==> config.mk <==
export PLATFORM = ihp-sg13g2
export DESIGN_NAME = wqe_assembler
export DESIGN_NICKNAME = d
export VERILOG_FILES = /design/src/rtl/rdmap_pkg.sv /design/src/rtl/wqe_stage_regs.sv /design/src/rtl/wqe_assembler.sv
export SDC_FILE = /design/constraint.sdc
export NUM_CORES = 1
export LEC_CHECK = 0
export BUFFER_PORTS_ARGS = -buffer_cell sg13g2_buf_4
export CAP_MARGIN = 20
export CORE_UTILIZATION = 55
export DETAILED_ROUTE_END_ITERATION = 8
export GPL_ROUTABILITY_DRIVEN = 0
export GPL_TIMING_DRIVEN = 1
export PLACE_DENSITY = 0.8
export SETUP_SLACK_MARGIN = 0.3
export SLEW_MARGIN = 5
export SYNTH_ARGS = -nofsm -noshare
export SYNTH_HDL_FRONTEND = slang
export SYNTH_HIERARCHICAL = 1
export SYNTH_SLANG_ARGS = --single-unit
==> constraint.sdc <==
create_clock -name clock -period 4.8 [get_ports clock]
set_input_delay 0.48 -clock clock [delete_from_list [all_inputs] [get_ports clock]]
set_output_delay 0.48 -clock clock [all_outputs]
set_load 0.02 [all_outputs]
==> src/rtl/rdmap_pkg.sv <==
// rtl/rdmap_pkg.sv - register map, WQE layout, status bits and FSM states for the WQE assembler
package rdmap_pkg;

    localparam int ENTRY_W = 112;

    // Word addresses on the host-facing slave.
    localparam logic [7:0] ADDR_W0       = 8'd0;
    localparam logic [7:0] ADDR_W1       = 8'd1;
    localparam logic [7:0] ADDR_W2       = 8'd2;
    localparam logic [7:0] ADDR_W3       = 8'd3;
    localparam logic [7:0] ADDR_DOORBELL = 8'd4;
    localparam logic [7:0] ADDR_STATUS   = 8'd5;
    localparam logic [7:0] ADDR_POSTED   = 8'd6;

    // WQE field slices.
    localparam int LADDR_LSB = 0;
    localparam int RADDR_LSB = 32;
    localparam int LEN_LSB   = 64;
    localparam int OPTAG_LSB = 96;
    localparam int OPTAG_W   = 16;

    // STATUS register bit positions.
    localparam int ST_FULL_BIT       = 0;
    localparam int ST_INCOMPLETE_BIT = 1;
    localparam int ST_DROPPED_BIT    = 2;
    localparam int ST_STALL_BIT      = 3;
    localparam int ST_DEPTH_LSB      = 8;

    typedef enum logic [1:0] {
        S_IDLE  = 2'd0,
        S_STALL = 2'd1,
        S_PUSH  = 2'd2
    } wqe_state_e;

    function automatic logic [ENTRY_W-1:0] pack_wqe(input logic [31:0] w0,
                                                    input logic [31:0] w1,
                                                    input logic [31:0] w2,
                                                    input logic [OPTAG_W-1:0] w3);
        logic [ENTRY_W-1:0] e;
        e = '0;
        e[LADDR_LSB +: 32]      = w0;
        e[RADDR_LSB +: 32]      = w1;
        e[LEN_LSB +: 32]        = w2;
        e[OPTAG_LSB +: OPTAG_W] = w3;
        return e;
    endfunction

endpackage

==> src/rtl/wqe_stage_regs.sv <==
// rtl/wqe_stage_regs.sv - byte-enabled W0-W3 staging words with per-word valid mask
// Ports: clock/reset (async, active-high); wr_en/wr_sel/wr_be/wr_data stage one word;
//        clr_valid empties the mask; w0_o..w3_o staged words (w3_o upper half always 0);
//        valid_o one bit per word written since the last clear.
module wqe_stage_regs (
    input  logic        clock,
    input  logic        reset,
    input  logic        wr_en,
    input  logic [1:0]  wr_sel,
    input  logic [3:0]  wr_be,
    input  logic [31:0] wr_data,
    input  logic        clr_valid,
    output logic [31:0] w0_o,
    output logic [31:0] w1_o,
    output logic [31:0] w2_o,
    output logic [31:0] w3_o,
    output logic [3:0]  valid_o
);
    logic [3:0][31:0] word_q, word_d;
    logic [3:0]       valid_q, valid_d;

    always_comb begin
        word_d  = word_q;
        valid_d = valid_q;
        if (clr_valid) begin
            valid_d = '0;
        end else if (wr_en) begin
            for (int b = 0; b < 4; b++) begin
                if (wr_be[b]) word_d[wr_sel][8*b +: 8] = wr_data[8*b +: 8];
            end
            // A write marks the word valid even with no lane enabled.
            valid_d[wr_sel] = 1'b1;
        end
        // W3 only carries 16 bits; the upper half reads back as zero.
        word_d[3][31:16] = '0;
    end

    always_ff @(posedge clock or posedge reset) begin
        if (reset) begin
            word_q  <= '0;
            valid_q <= '0;
        end else begin
            word_q  <= word_d;
            valid_q <= valid_d;
        end
    end

    assign w0_o    = word_q[0];
    assign w1_o    = word_q[1];
    assign w2_o    = word_q[2];
    assign w3_o    = word_q[3];
    assign valid_o = valid_q;

endmodule

==> src/rtl/wqe_assembler.sv <==
// rtl/wqe_assembler.sv - Avalon-MM slave assembling a 112-bit WQE and pushing it on doorbell
// Ports: clock/reset (async, active-high); Avalon slave Address_i, ByteEnable_i, ChipSelect_i,
//        Read_i, Write_i, WriteData_i, ReadData_o, WaitRequest_o; queue FIFO FifoFull_i,
//        FifoDepth_i, WqeData_o, WqePush_o.
// Option: WQE_ASSEMBLER_AUTO_DOORBELL_EN makes a W3 write also ring the doorbell.
module wqe_assembler
    import rdmap_pkg::*;
#(
    parameter int DEPTH_W   = 5,
    parameter int STALL_MAX = 255
) (
    input  logic               clock,
    input  logic               reset,
    input  logic [7:0]         Address_i,
    input  logic [3:0]         ByteEnable_i,
    input  logic               ChipSelect_i,
    input  logic               Read_i,
    input  logic               Write_i,
    input  logic [31:0]        WriteData_i,
    output logic [31:0]        ReadData_o,
    output logic               WaitRequest_o,
    input  logic               FifoFull_i,
    input  logic [DEPTH_W-1:0] FifoDepth_i,
    output logic [ENTRY_W-1:0] WqeData_o,
    output logic               WqePush_o
);
    localparam int CNT_W = $clog2(STALL_MAX + 1);

    wqe_state_e         state_q, state_d;
    logic [CNT_W-1:0]   count_q, count_d;
    logic [15:0]        posted_q, posted_d;
    logic               incomplete_q, incomplete_d;
    logic               dropped_q, dropped_d;
    logic               rd_pend_q, rd_pend_d;
    logic [31:0]        rdata_q, rdata_d;
    logic [ENTRY_W-1:0] wqe_q, wqe_d;

    logic        wr_acc, rd_acc, is_idle, db_hit, stage_wr, mask_full, stall_done;
    logic        wait_req, push, set_incomplete, set_dropped, clr_mask;
    logic [3:0]  valid, mask_after;
    logic [31:0] w0, w1, w2, w3, status, rd_word;
    logic [ENTRY_W-1:0] entry;

    // Read and Write together count as a write.
    assign wr_acc  = ChipSelect_i && Write_i;
    assign rd_acc  = ChipSelect_i && Read_i && !Write_i;
    assign is_idle = (state_q == S_IDLE);

`ifdef WQE_ASSEMBLER_AUTO_DOORBELL_EN
    assign db_hit = wr_acc && (Address_i == ADDR_DOORBELL || Address_i == ADDR_W3);
`else
    assign db_hit = wr_acc && (Address_i == ADDR_DOORBELL);
`endif

    // Staging is only open in IDLE; elsewhere the bus is held by a doorbell.
    assign stage_wr   = is_idle && wr_acc && (Address_i[7:2] == 6'd0);
    // Include the word being staged this cycle so an implicit doorbell sees it.
    assign mask_after = valid | (4'(stage_wr) << Address_i[1:0]);
    assign mask_full  = &mask_after;
    assign stall_done = (count_q == CNT_W'(STALL_MAX));
    assign entry      = pack_wqe(w0, w1, w2, w3[OPTAG_W-1:0]);

    wqe_stage_regs u_stage (
        .clock     (clock),
        .reset     (reset),
        .wr_en     (stage_wr),
        .wr_sel    (Address_i[1:0]),
        .wr_be     (ByteEnable_i),
        .wr_data   (WriteData_i),
        .clr_valid (clr_mask),
        .w0_o      (w0),
        .w1_o      (w1),
        .w2_o      (w2),
        .w3_o      (w3),
        .valid_o   (valid)
    );

    always_ff @(posedge clock or posedge reset) begin
        if (reset) state_q <= S_IDLE;
        else       state_q <= state_d;
    end

    always_comb begin
        state_d = state_q;
        case (state_q)
            S_IDLE:  if (db_hit && mask_full) state_d = FifoFull_i ? S_STALL : S_PUSH;
            S_STALL: if (!FifoFull_i)         state_d = S_PUSH;
                     else if (stall_done)     state_d = S_IDLE;
            S_PUSH:  state_d = S_IDLE;
            default: state_d = S_IDLE;
        endcase
    end

    always_comb begin
        wait_req       = 1'b0;
        push           = 1'b0;
        set_incomplete = 1'b0;
        set_dropped    = 1'b0;
        clr_mask       = 1'b0;
        case (state_q)
            S_IDLE: begin
                if (db_hit) begin
                    if (mask_full) wait_req = 1'b1;
                    else           set_incomplete = 1'b1;
                end else if (rd_acc && !rd_pend_q) begin
                    wait_req = 1'b1;
                end
            end
            S_STALL: begin
                // Timeout releases the held doorbell in the same cycle it is dropped.
                if (FifoFull_i && stall_done) begin
                    set_dropped = 1'b1;
                    clr_mask    = 1'b1;
                end else begin
                    wait_req = 1'b1;
                end
            end
            S_PUSH: begin
                push     = 1'b1;
                clr_mask = 1'b1;
            end
            default: ;
        endcase
    end

    always_comb begin
        status                           = '0;
        status[ST_FULL_BIT]              = FifoFull_i;
        status[ST_INCOMPLETE_BIT]        = incomplete_q;
        status[ST_DROPPED_BIT]           = dropped_q;
        status[ST_STALL_BIT]             = (state_q == S_STALL);
        status[ST_DEPTH_LSB +: DEPTH_W]  = FifoDepth_i;
        case (Address_i)
            ADDR_W0:     rd_word = w0;
            ADDR_W1:     rd_word = w1;
            ADDR_W2:     rd_word = w2;
            ADDR_W3:     rd_word = w3;
            ADDR_STATUS: rd_word = status;
            ADDR_POSTED: rd_word = {16'd0, posted_q};
            default:     rd_word = '0;
        endcase
    end

    always_comb begin
        count_d      = (state_q == S_STALL) ? count_q + CNT_W'(1) : '0;
        posted_d     = posted_q;
        incomplete_d = incomplete_q || set_incomplete;
        dropped_d    = dropped_q || set_dropped;
        if (push) begin
            posted_d = posted_q + 16'd1;
        end else if (is_idle && wr_acc && Address_i == ADDR_POSTED) begin
            posted_d     = '0;
            incomplete_d = 1'b0;
            dropped_d    = 1'b0;
        end
        wqe_d     = push ? entry : wqe_q;
        rd_pend_d = is_idle && rd_acc && !rd_pend_q;
        rdata_d   = rd_pend_d ? rd_word : rdata_q;
    end

    always_ff @(posedge clock or posedge reset) begin
        if (reset) begin
            count_q      <= '0;
            posted_q     <= '0;
            incomplete_q <= 1'b0;
            dropped_q    <= 1'b0;
            rd_pend_q    <= 1'b0;
            rdata_q      <= '0;
            wqe_q        <= '0;
        end else begin
            count_q      <= count_d;
            posted_q     <= posted_d;
            incomplete_q <= incomplete_d;
            dropped_q    <= dropped_d;
            rd_pend_q    <= rd_pend_d;
            rdata_q      <= rdata_d;
            wqe_q        <= wqe_d;
        end
    end

    assign ReadData_o    = rdata_q;
    assign WaitRequest_o = wait_req;
    assign WqePush_o     = push;
    assign WqeData_o     = push ? entry : wqe_q;

endmodule

# == Word level (Yosys, flattened, before mapping) ==
# Index checks and enable logic that the tools add are counted.
# op_classes
eq_ne,11
n_mux,52
n_addsub,2
bitwise,3
reduce_logical,25
shift,1
n_lt_le_gt_ge,2
# op_table
cell,n
128-bit two-way mux,9
128-bit bitwise mux,4
32-bit demux with 2-bit select,4
112-bit two-way mux,2
32-bit case mux with 6 select lines,1
16-bit two-way mux,3
32-bit two-way mux,1
8-bit by 3-bit == test with 1-bit output (second input constant),3
24-bit two-way mux,1
16-bit by 1-bit adder with 16-bit output (second input constant),1
8-bit by 2-bit == test with 1-bit output (second input constant),2
8-bit two-way mux,2
1-bit two-way mux,15
1-bit logical AND,13
8-bit by 1-bit adder with 8-bit output (second input constant),1
8-bit by 1-bit == test with 1-bit output (second input constant),1
8-bit == test (second input constant),1
8-bit zero test,1
2-bit two-way mux,4
4-bit two-way mux,2
4-bit bitwise OR,2
6-bit zero test,1
1-bit case mux with 2 select lines,2
2-bit case mux with 2 select lines,1
other kinds (15),19
# word_totals
output_inout_bits,146
inputBits,55
reg_bits,289
wordCells,109

# == Depth between registers and ports, before layout ==
# Gate-level depths: netlist (run 1).
# depth
word_depth,18
ltp_mapped,10
ltp_nobuf,8

# == By module ==
# The synthesis (run 1) kept the hierarchy.
# modules_own_cells
module,seq_area_each_um2,n_inst,cells_per_inst,area_each_um2
wqe_assembler,8475.1,1,623,14516.1
wqe_stage_regs,5682.7,1,283,8199.3

# == Worst setup path after synthesis (run 1) ==
# No wires, ideal clock.
# synth_path
path_kind,input port to flip-flop
from,input Address_i[6]
to,"register u_stage.word_q, in the netlist u_stage/w2_o[13]"
required_time_ns,4.678
setup_ns,0.122
stages,8
arrival_ns,1.743
path_slack_ns,2.935
cell_sequence,nor4_2 -> and3_1 -> buf_1 -> nand2_1 -> inv_1 -> nand3b_1 -> nor2_2 -> mux2_1
# synth_via
elab_chain_len,3
# synth_rtl
element,line_no,text
"start, declared",wqe_assembler.sv:14,"input logic [7:0] Address_i,"
6-bit zero test,wqe_assembler.sv:56,assign stage_wr = is_idle && wr_acc && (Address_i[7:2] == 6'd0);
1-bit logical AND,wqe_assembler.sv:56,
via stage_wr,wqe_assembler.sv:38,"logic wr_acc, rd_acc, is_idle, db_hit, stage_wr, mask_full, stall_done;"
2-bit AND reduction (no line),--,
"end signal, assigned",wqe_stage_regs.sv:43,word_q <= word_d;
"end, declared",wqe_stage_regs.sv:19,"logic [3:0][31:0] word_q, word_d;"
# The timed path passes the listed nets, and every way through them passes these cells.
# A chain may end at the register's enable or synchronous reset.

# == Worst setup path after layout (run 1) ==
# layout_path
from,register state_q[0]
to,output WqeData_o[59]
# layout_via
elab_chain_len,3
# layout_rtl
element,line_no,text
"start, declared",wqe_assembler.sv:29,"wqe_state_e state_q, state_d;"
"start signal, assigned",wqe_assembler.sv:80,else state_q <= state_d;
2-bit == test,wqe_assembler.sv:100,case (state_q)
1-bit two-way mux,wqe_assembler.sv:100,
112-bit two-way mux,wqe_assembler.sv:184,assign WqeData_o = push ? entry : wqe_q;
"end, declared",wqe_assembler.sv:24,"output logic [ENTRY_W-1:0] WqeData_o,"
# No other way between the ends.

==> results of run 1 <==
## logic make-up (layout without fill, tap and decap cells)
family,count (synthesis),in the layout
flip-flops,289,289
AO/OA/AOI/OAI,116,116
other,1,16
AND/OR/NAND/NOR,156,156
XOR/XNOR,7,7
buffers and inverters,78,360
multiplexers,259,259
## cell type report
cell class,count,area share
Clock inverter,1,0.000195
Inverter,12,0.00234
Tie cell,16,0.00415
Clock buffer,50,0.0741
Sequential cell,289,0.506
Multi-Input combinational cell,538,0.284
Timing Repair Buffer,297,0.129
## per-layer routing
layer	share of wire	vias to the layer above	track usage
Metal5	0	-	0
Metal4	0.016	0	0
Metal3	0.46	141	0.163
Metal2	0.53	3735	0.248
Metal1	-	4086	-
## cells in the mapped netlist, types with 2 or more instances
library cell  instances  area share
nand3b_1             10      0.0056
and3_1                2      0.0011
and2_1               21      0.0084
dfrbpq_1            289        0.62
nor2b_1              17      0.0068
xor2_1                4      0.0026
nand3_1              18      0.0072
inv_1                12      0.0029
buf_2                20      0.0080
nor4_2                2      0.0019
a22oi_1              23       0.011
nor3_1                4      0.0016
mux2_1              234        0.19
nor2_1               28      0.0089
mux4_1               25       0.042
nand2_1              26      0.0083
xnor2_1               3      0.0019
buf_8                 2      0.0021
o21ai_1              46       0.018
nand4_1               8      0.0038
nand2b_1              3      0.0012
a21o_1               25       0.014
nor2_2               10      0.0048
buf_1                44       0.014
a21oi_1              21      0.0084
and4_1                3      0.0019
## where the power goes
group	internal (mW)	switching [mW]
logic	0.0709	0.0819
registers	3.28	0.0154
clock network	1.37	0.685
## stage by stage
stage | hold slack [ns] | total power, mW | cell area, um2 | cells
2_1_floorplan | 0.276 | 3.43 | 22800 | 921
3_3_place_gp | 0.278 | 3.47 | 25900 | 1152
3_5_place_dp | 0.282 | 3.48 | 25900 | 1152
4_1_cts | 0.290 | 5.52 | 28000 | 1203
5_1_grt | 0.295 | 5.61 | 28000 | 1203
6_report | 0.284 | 5.51 | 28000 | 1203
## worst reg2reg max path: cells and delay by family (launching register included)
family,cells,stage delay [ns]
multiplexers,1,0.27
flip-flops,1,0.21
AND/OR/NAND/NOR,7,1.45
## registers in the layout, indices dropped and copies added, names as in the netlist
register,count
count_q,8
ReadData_o,32
u_stage/w3_o,16
rd_pend_q,1
u_stage/w1_o,32
u_stage/valid_o,4
u_stage/w0_o,32
dropped_q,1
wqe_q,112
incomplete_q,1
u_stage/w2_o,32
posted_q,16
state_q,2
## final timing paths
check / from / endpoint
worst max-delay path: state_q[0] / WqeData_o[59]
worst min-delay path: ReadData_o[13] / ReadData_o[13]
worst max register to register: count_q[0] / u_stage/w0_o[5]
worst min register to register: ReadData_o[13] / ReadData_o[13]
max in group asynchronous: reset / u_stage/w1_o[15]
min in group asynchronous: reset / u_stage/w2_o[5]
==> flow_summary_export.csv, run 1 <==
group,metric,value,unit
clocking,cts_tree,"built",
timing,worst_slack,2.18,ns
synthesis,synth.yosys.seq_area_share,0.623,
clocking,cts_setup_buffers,0,
synthesis,syn_area,22700,um2
finish,layout.nets,1255,
floorplan,rows,53,
status,status,"finished, final reports clean",
timing,finalSetupTns,0,ns
finish,fin_util,0.689,
timing,rsz0062_at_grt,"no",
timing,worst_pin_slew,0.678,ns
worst_setup_path,cp_slowest_stage_delay,0.27,ns
drt,wl_metal4,705,um
placement,dp_hpwl,33600,um
finish,syn2layout_area_growth,23.1,%
synthesis,avgSynthCellArea,25.1,um2
power,irDropWorstVdd,2.30,mV
worst_setup_path,cp.arrival,2.14,ns
finish,antennaDiodeCount,0,
clocking,cts_resized,0,
timing,timing.final.crit_share,0.546,
drt,wl_metal2,22900,um
worst_setup_path,crit_top_cell,"buf_1",
worst_setup_path,crit_family,"buffers and inverters",
clocking,cts_inserted_buffers,46,
grt,grt_overflow,0,
worst_setup_path,slowest_stage,"buf_1",
drt,avgRoutedWirePerCell,36.0,um
synthesis,yosysWarnings,4,
clocking,cts_max_path_buffers,3,
timing,max_freq,382,MHz
finish,drive_gt1_frac,0.220,
timing,final_max_slew_viol_count,0,
floorplan,tap_cells,0,
synthesis,syn_inst,906,
min_path,hold_class,"reg -> reg",
finish,mostFrequentLayoutCells,"dfrbpq_1, mux2_1, buf_4",
grt,antenna_found_initial,0,
worst_setup_path,start_kind,"register",
finish,seqCellArea,14200,um2
worst_setup_path,r2r_setup_slack,2.75,ns
floorplan,num_io_pins,201,
grt,grt_use_total,0.100,
timing,skew,0.00983,ns
clocking,path_clk_slew,0.02,ns
timing,setup_viol,0,
grt,grt_max_degree,9,
synthesis,synth_compound_area_frac,0.0524,
synthesis,yosys.area_share.simple,0.0637,
synthesis,synthFlopType,"dfrbpq_1",
synthesis,synth_mux_area_frac,0.229,
timing,drv_fanout,0,
grt,grt_pass1_vias,8621,
synthesis,ys_ff_latch,289,
drt,drt_first_pass_iters,4,
timing,finalHoldViolCount,0,
drt,via_count,7962,
clocking,ctsHoldBuffers,0,
timing,final.min_clock_period,2.62,ns
timing,relSlewSlack,0.730,
worst_setup_path,cp_cell_sequence,"inv_1 -> nand2_1 -> inv_1 -> buf_1 -> buf_1 -> buf_1 -> buf_1 -> mux2_1 -> buf_4",
worst_setup_path,r2r_cells,8,
worst_setup_path,critPathRequiredTime,4.32,ns
drt,routed_wl,43400,um
grt,grt_pass1_wl,66400,um
floorplan,fp.dieH,238,um
floorplan,initial_core_util,0.560,
worst_setup_path,critical_path_class,"reg -> out",
clocking,htree_num_levels,3,
finish,multi_input_area,7940,um2
worst_setup_path,crit_fanout,8,
drt,wl_metal3,19800,um
placement,place_ws,2.28,ns
synthesis,synth_comb_area_leader,"multiplexers",
synthesis,synth_cell_types,32,
finish,fillers,1660,
worst_setup_path,path_depth,9,
drt,via_per_inst,6.62,
placement,io_buffer_count,200,
power,p_per_area,197,nW/um2
min_path,hold_depth,2,
clocking,cts_root_buf,"buf_8",
floorplan,dieWidth,238,um
drt,drc,0,
run,max-cap-violations,0,
worst_setup_path,critPathCaptureType,"output pin",
power,p_leak,1040,nW
clocking,numClockSinks,289,
finish,final_common_cell,"dfrbpq_1",
floorplan,design.core.area,40600,um2
synthesis,synth-xor-area-share,0.00447,
drt,ant_nets,0,
worst_setup_path,worst-path-buf-inv,7,
clocking,insertion_delay,0.31,ns
floorplan,die_area,56800,um2
drt,drtIter0Drc,366,
Note: power is estimated with default switching activity, not from simulation.
==> run 2, diff against run 1 <==
ABC_AREA = 1   (was not set)
CORE_UTILIZATION = 51   (was 55)
PLACE_DENSITY = 0.78   (was 0.8)
clock period = 2.35 ns   (was 4.8 ns; I/O delays follow)
==> flow_summary_export.csv, run 2 <==
group,metric,value,unit
worst_setup_path,start_kind,"input port",
timing,max_freq,524,MHz
clocking,cts_root_buf,"buf_8",
synthesis,synthFlopType,"dfrbpq_1",
timing,rsz0062_at_grt,"no",
floorplan,initial_core_util,0.520,
grt,grt_use_total,0.108,
clocking,cts_max_path_buffers,3,
worst_setup_path,r2r_cells,21,
floorplan,die_area,62700,um2
worst_setup_path,worst_r2r_endpoint,"u_stage/w2_o[11]",
synthesis,yosysWarnings,4,
grt,grt_pass1_vias,10500,
floorplan,design.core.area,45500,um2
synthesis,synth.most_common_cell,"dfrbpq_1",
power,p_int,9.61,mW
run,max-cap-violations,0,
clocking,insertion_delay,0.31,ns
worst_setup_path,cp_slowest_stage_delay,0.16,ns
drt,drc,0,
min_path,min_from,"FifoFull_i",
placement,dp.cells,1564,
drt,drt_first_pass_iters,5,
synthesis,syn_inst,1298,
worst_setup_path,r2r_setup_slack,0.51,ns
finish,syn2layout_area_growth,23.1,%
power,p_sw,1.83,mW
grt,grt_overflow,0,
drt,avgRoutedWirePerCell,32.2,um
drt,via_count,10400,
worst_setup_path,r2r_start,"count_q[0]",
grt,grt_pass1_wl,78100,um
clocking,numClockSinks,289,
synthesis,syn_area,23700,um2
timing,worst_slack,0.443,ns
worst_setup_path,critical_path_class,"in -> out",
power,p_total,11.4,mW
drt,routed_wl,52300,um
worst_setup_path,cp_cell_sequence,"buf_4 -> nor3_1 -> nand2_1 -> nor2_1 -> nand2_2 -> inv_2 -> a21oi_1 -> or2_1 -> nor3_1 -> a21oi_1 -> nand2b_1 -> buf_4",
finish,layout.nets,1677,
worst_setup_path,worst-path-buf-inv,3,
placement,dp_hpwl,39900,um
clocking,ctsHoldBuffers,0,
synthesis,synth_common_cells,"dfrbpq_1, inv_1, nand2_1",
floorplan,fp.dieH,250,um
timing,timing.final.crit_share,0.812,
floorplan,dieWidth,250,um
synthesis,avgSynthCellArea,18.2,um2
drt,drtIter0Drc,565,
synthesis,synth.yosys.seq_area_share,0.599,
timing,holdWs,0.0859,ns
worst_setup_path,slowest_stage,"nand2_1",
timing,final_max_slew_viol_count,0,
timing,finalHoldViolCount,0,
finish,fin_area,29100,um2
power,p_seq_frac,0.582,
finish,antennaDiodeCount,0,
worst_setup_path,critPathCaptureType,"output pin",
power,p_per_area,393,nW/um2
grt,antenna_found_initial,0,
power,irDropWorstVdd,7.94,mV
finish,largest-register,"wqe_q",
timing,final.min_clock_period,1.91,ns
status,status,"finished, final reports clean",
worst_setup_path,cp.arrival,1.67,ns
floorplan,num_io_pins,201,
worst_setup_path,crit_fanout,8,
floorplan,tap_cells,0,
finish,mostFrequentLayoutCells,"dfrbpq_1, buf_4, inv_1",
power,combPwrFrac,0.047,
clocking,cts_inserted_buffers,46,
synthesis,ys_ff_latch,289,
clocking,htree_num_levels,3,
finish,largest_reg_flops,112,
finish,fillers,2092,
power,p_leak,1270,nW
synthesis,synth_cell_types,26,
grt,grt_max_degree,9,
timing,finalSetupTns,0,ns
synthesis,synth_top_area_frac,0.599,
min_path,hold-path-endpoint,"state_q[1]",
synthesis,netlist_top_cells_area,"dfrbpq_1, mux2_1, inv_1, nand2_1, nor2_1",
finish,final_cells,1625,
placement,io_buffer_count,200,
clocking,path_clk_slew,0.03,ns
drt,ant_nets,0,
worst_setup_path,critPathRequiredTime,2.12,ns
timing,relSlewSlack,0.765,
placement,place_ws,0.142,ns
timing,setup_viol,0,
worst_setup_path,crit_family,"simple AND/OR/NAND/NOR gates",
min_path,hold_depth,2,
timing,skew,0.00745,ns
timing,drv_fanout,0,
drt,via_per_inst,6.37,
power,swShare,0.160,
placement,dpl_cell_area,26900,um2
finish,fin_util,0.640,
floorplan,rows,56,
timing,worst_pin_slew,0.590,ns
min_path,hold_class,"in -> reg",
synthesis,yosys.area.top_type,"dfrbpq_1",
finish,final_common_cell,"dfrbpq_1",
finish,drive_gt1_frac,0.185,
power,clkPwrFrac,0.372,
clocking,cts_tree,"built",
run 2: layout make-up:
cell class	instances	area, um2	share of cell area
Tie cell	16	116	0.00399
Timing Repair Buffer	349	4030	0.138
Multi-Input combinational cell	756	7840	0.269
Clock inverter	1	5.44	0.000187
Sequential cell	289	14200	0.486
Clock buffer	50	2070	0.0711
Inverter	164	905	0.0311
run 2: how the worst max path moves through the flow:
| stage | from | end | slack, ns | cells after the start |
|---|---|---|---|---|
| after global placement | count_q[0] | u_stage/w2_o[8] | 0.26 | 21 |
| after global routing | count_q[0] | u_stage/w3_o[8] | 0.29 | 21 |
| after detailed placement | count_q[0] | u_stage/w2_o[9] | 0.14 | 21 |
| final | Address_i[6] | WaitRequest_o | 0.44 | 12 |
| after floorplan | reset | ReadData_o[0] | 0.41 | 1 |
| after CTS | state_q[0] | WqeData_o[103] | 0.31 | 7 |
run 2: worst register-to-register path: cells and delay by family (launching register included):
kind / cells / stage delay (ns)
buffers and inverters: 8 / 0.60
AND/OR/NAND/NOR: 13 / 0.93
flip-flops: 1 / 0.19
run 2: routing by layer:
| metal | up-vias | wire, um | GRT usage |
|---|---|---|---|
| Metal1 | 5170 | - | - |
| Metal2 | 4826 | 25600 | 0.257 |
| Metal3 | 359 | 24400 | 0.178 |
| Metal4 | 2 | 2270 | 0.00367 |
| Metal5 | - | 4 | 0 |
run 2: repair_timing:
item	in CTS	in global routing
endpoints found under the setup margin	47	158
setup buffers	1	9
pin swaps	1	7
resized for setup	7	16
run 2: kinds of logic after synthesis:
group / synth area share
other cells: 0.000307
simple gates: 0.180
flops: 0.599
mux: 0.0844
compound gates: 0.0656
buf+inv: 0.0708
run 2: power by group through the flow:
stage / registers, mW / clock network [mW] / logic [mW]
2_1_floorplan: 6.75 / 0 / 0.211
6_report: 6.66 / 4.25 / 0.534
4_1_cts: 6.66 / 4.26 / 0.533
3_5_place_dp: 6.71 / 0 / 0.527
3_3_place_gp: 6.71 / 0 / 0.515
5_1_grt: 6.67 / 4.44 / 0.581
==> run 3, diff against run 2 <==
ABC_AREA = 0   (was 1)
CORE_UTILIZATION = 55   (was 51)
PLACE_DENSITY = 0.8   (was 0.78)
clock period = 1.86 ns   (was 2.35 ns; I/O delays follow)
==> flow_summary_export.csv, run 3 (synthesis results as in run 1) <==
group,metric,value,unit
status,status,"finished, final reports clean",
timing,max_freq,645,MHz
power,p_leak,994,nW
placement,place_ws,0.0276,ns
timing,relSlewSlack,0.834,
drt,drt_first_pass_iters,4,
timing,final_max_slew_viol_count,0,
floorplan,rows,53,
drt,routed_wl,44800,um
placement,dpl_cell_area,26100,um2
finish,antennaDiodeCount,0,
run,max-cap-violations,0,
power,combPwrFrac,0.029,
worst_setup_path,cp_cell_sequence,"buf_4 -> nor4_2 -> buf_1 -> and2_1 -> nand4_1 -> and2_1 -> o21ai_1 -> buf_4",
drt,ant_nets,0,
clocking,ctsHoldBuffers,0,
timing,worst_slack,0.309,ns
drt,avgRoutedWirePerCell,35.7,um
worst_setup_path,r2r_setup_slack,0.33,ns
grt,grt_pass1_wl,67100,um
finish,largest_reg_flops,112,
worst_setup_path,cp.arrival,1.36,ns
clocking,path_clk_slew,0.03,ns
floorplan,num_io_pins,201,
floorplan,fp.dieH,238,um
drt,wl_metal2,23600,um
drt,via_count,8121,
drt,via_per_inst,6.47,
grt,grt_pass1_vias,8634,
finish,drive_gt1_frac,0.269,
grt,grt_overflow,0,
power,swShare,0.144,
floorplan,design.core.area,40600,um2
worst_setup_path,critPathRequiredTime,1.67,ns
timing,setup_viol,0,
worst_setup_path,slowest_stage,"nor4_2",
clocking,cts_max_path_buffers,3,
power,p_seq_frac,0.597,
timing,skew,0.00690,ns
finish,largest-register,"wqe_q",
worst_setup_path,crit_fanout,4,
clocking,htree_num_levels,3,
power,p_sw,2.05,mW
finish,syn2layout_area_growth,27.4,%
power,irDropWorstVdd,20.6,mV
clocking,numClockSinks,289,
min_path,hold_class,"in -> reg",
power,p_int,12.2,mW
finish,final_common_cell,"dfrbpq_1",
drt,wl_metal3,20600,um
floorplan,initial_core_util,0.560,
drt,wl_metal4,581,um
finish,layout.nets,1308,
clocking,cts_root_buf,"buf_8",
placement,io_buffer_count,200,
worst_setup_path,start_kind,"input port",
clocking,insertion_delay,0.30,ns
power,p_per_area,493,nW/um2
timing,finalSetupTns,0,ns
clocking,cts_inserted_buffers,46,
timing,drv_fanout,0,
timing,worst_pin_slew,0.415,ns
power,clkPwrFrac,0.374,
grt,antenna_found_initial,0,
worst_setup_path,critical_path_class,"in -> out",
drt,drc,0,
worst_setup_path,critPathCaptureType,"output pin",
floorplan,tap_cells,0,
finish,fin_area,28900,um2
grt,grt_use_total,0.102,
timing,finalHoldViolCount,0,
clocking,cts_tree,"built",
timing,timing.final.crit_share,0.834,
finish,fin_util,0.713,
floorplan,dieWidth,238,um
finish,mostFrequentLayoutCells,"dfrbpq_1, mux2_1, buf_4",
timing,rsz0062_at_grt,"yes",
placement,dp_hpwl,33900,um
timing,final.min_clock_period,1.55,ns
grt,grt_max_degree,9,
drt,drtIter0Drc,452,
worst_setup_path,cp_slowest_stage_delay,0.22,ns
floorplan,die_area,56800,um2
==> run 3: per-stage QoR <==
step,power (mW),std cells,hold slack [ns]
6_report,14.3,1256,0.0428
5_1_grt,14.5,1256,0.0131
4_1_cts,14.3,1241,0.0222
3_5_place_dp,8.98,1178,0.279
3_3_place_gp,8.97,1178,0.280
2_1_floorplan,8.81,921,0.242
==> run 3: repair_timing <==
action	in CTS	in global routing
pin swaps	15	13
setup buffers	12	15
endpoints found under the setup margin	214	226
resized for setup	44	30
==> run 3: final timing paths <==
| check | depth (start not counted) | endpoint | start |
|---|---|---|---|
| worst max-delay path | 8 | WaitRequest_o | Address_i[5] |
| worst min-delay path | 2 | state_q[1] | FifoFull_i |
| worst max register to register | 10 | u_stage/w1_o[0] | count_q[0] |
| worst min register to register | 2 | ReadData_o[6] | ReadData_o[6] |
| max in group asynchronous | 5 | count_q[2] | reset |
| min in group asynchronous | 2 | wqe_q[50] | reset |
==> run 3: worst max-delay path: cells and delay by family <==
family / cells / cell delay (ns)
and+or+nand+nor: 4 / 0.64
buffers and inverters: 3 / 0.36
AOI/OAI and AO/OA: 1 / 0.17
==> run 3: power groups by stage <==
stage	combinational (mW)	clock [mW]	sequential, mW
final	0.408	5.34	8.51
after CTS	0.404	5.35	8.51
after floorplan	0.242	0	8.57
after global routing	0.440	5.58	8.51
after detailed placement	0.402	0	8.58
after global placement	0.394	0	8.58
==> run 3: cell type report <==
class	count	area [um2]
clock inverter	1	5.44
timing repair buffer	350	4530
clock buffer	50	2070
fill	1618	11600
inverter	12	78.0
sequential	289	14200
tie	16	116
multi-input combinational	538	7970
==> run 3: layer usage <==
layer | global-route usage | vias to the layer above | share of wire
Metal5 | 0 | - | 0
Metal1 | - | 4187 | -
Metal2 | 0.246 | 3844 | 0.53
Metal4 | 0 | 0 | 0.013
Metal3 | 0.168 | 90 | 0.46
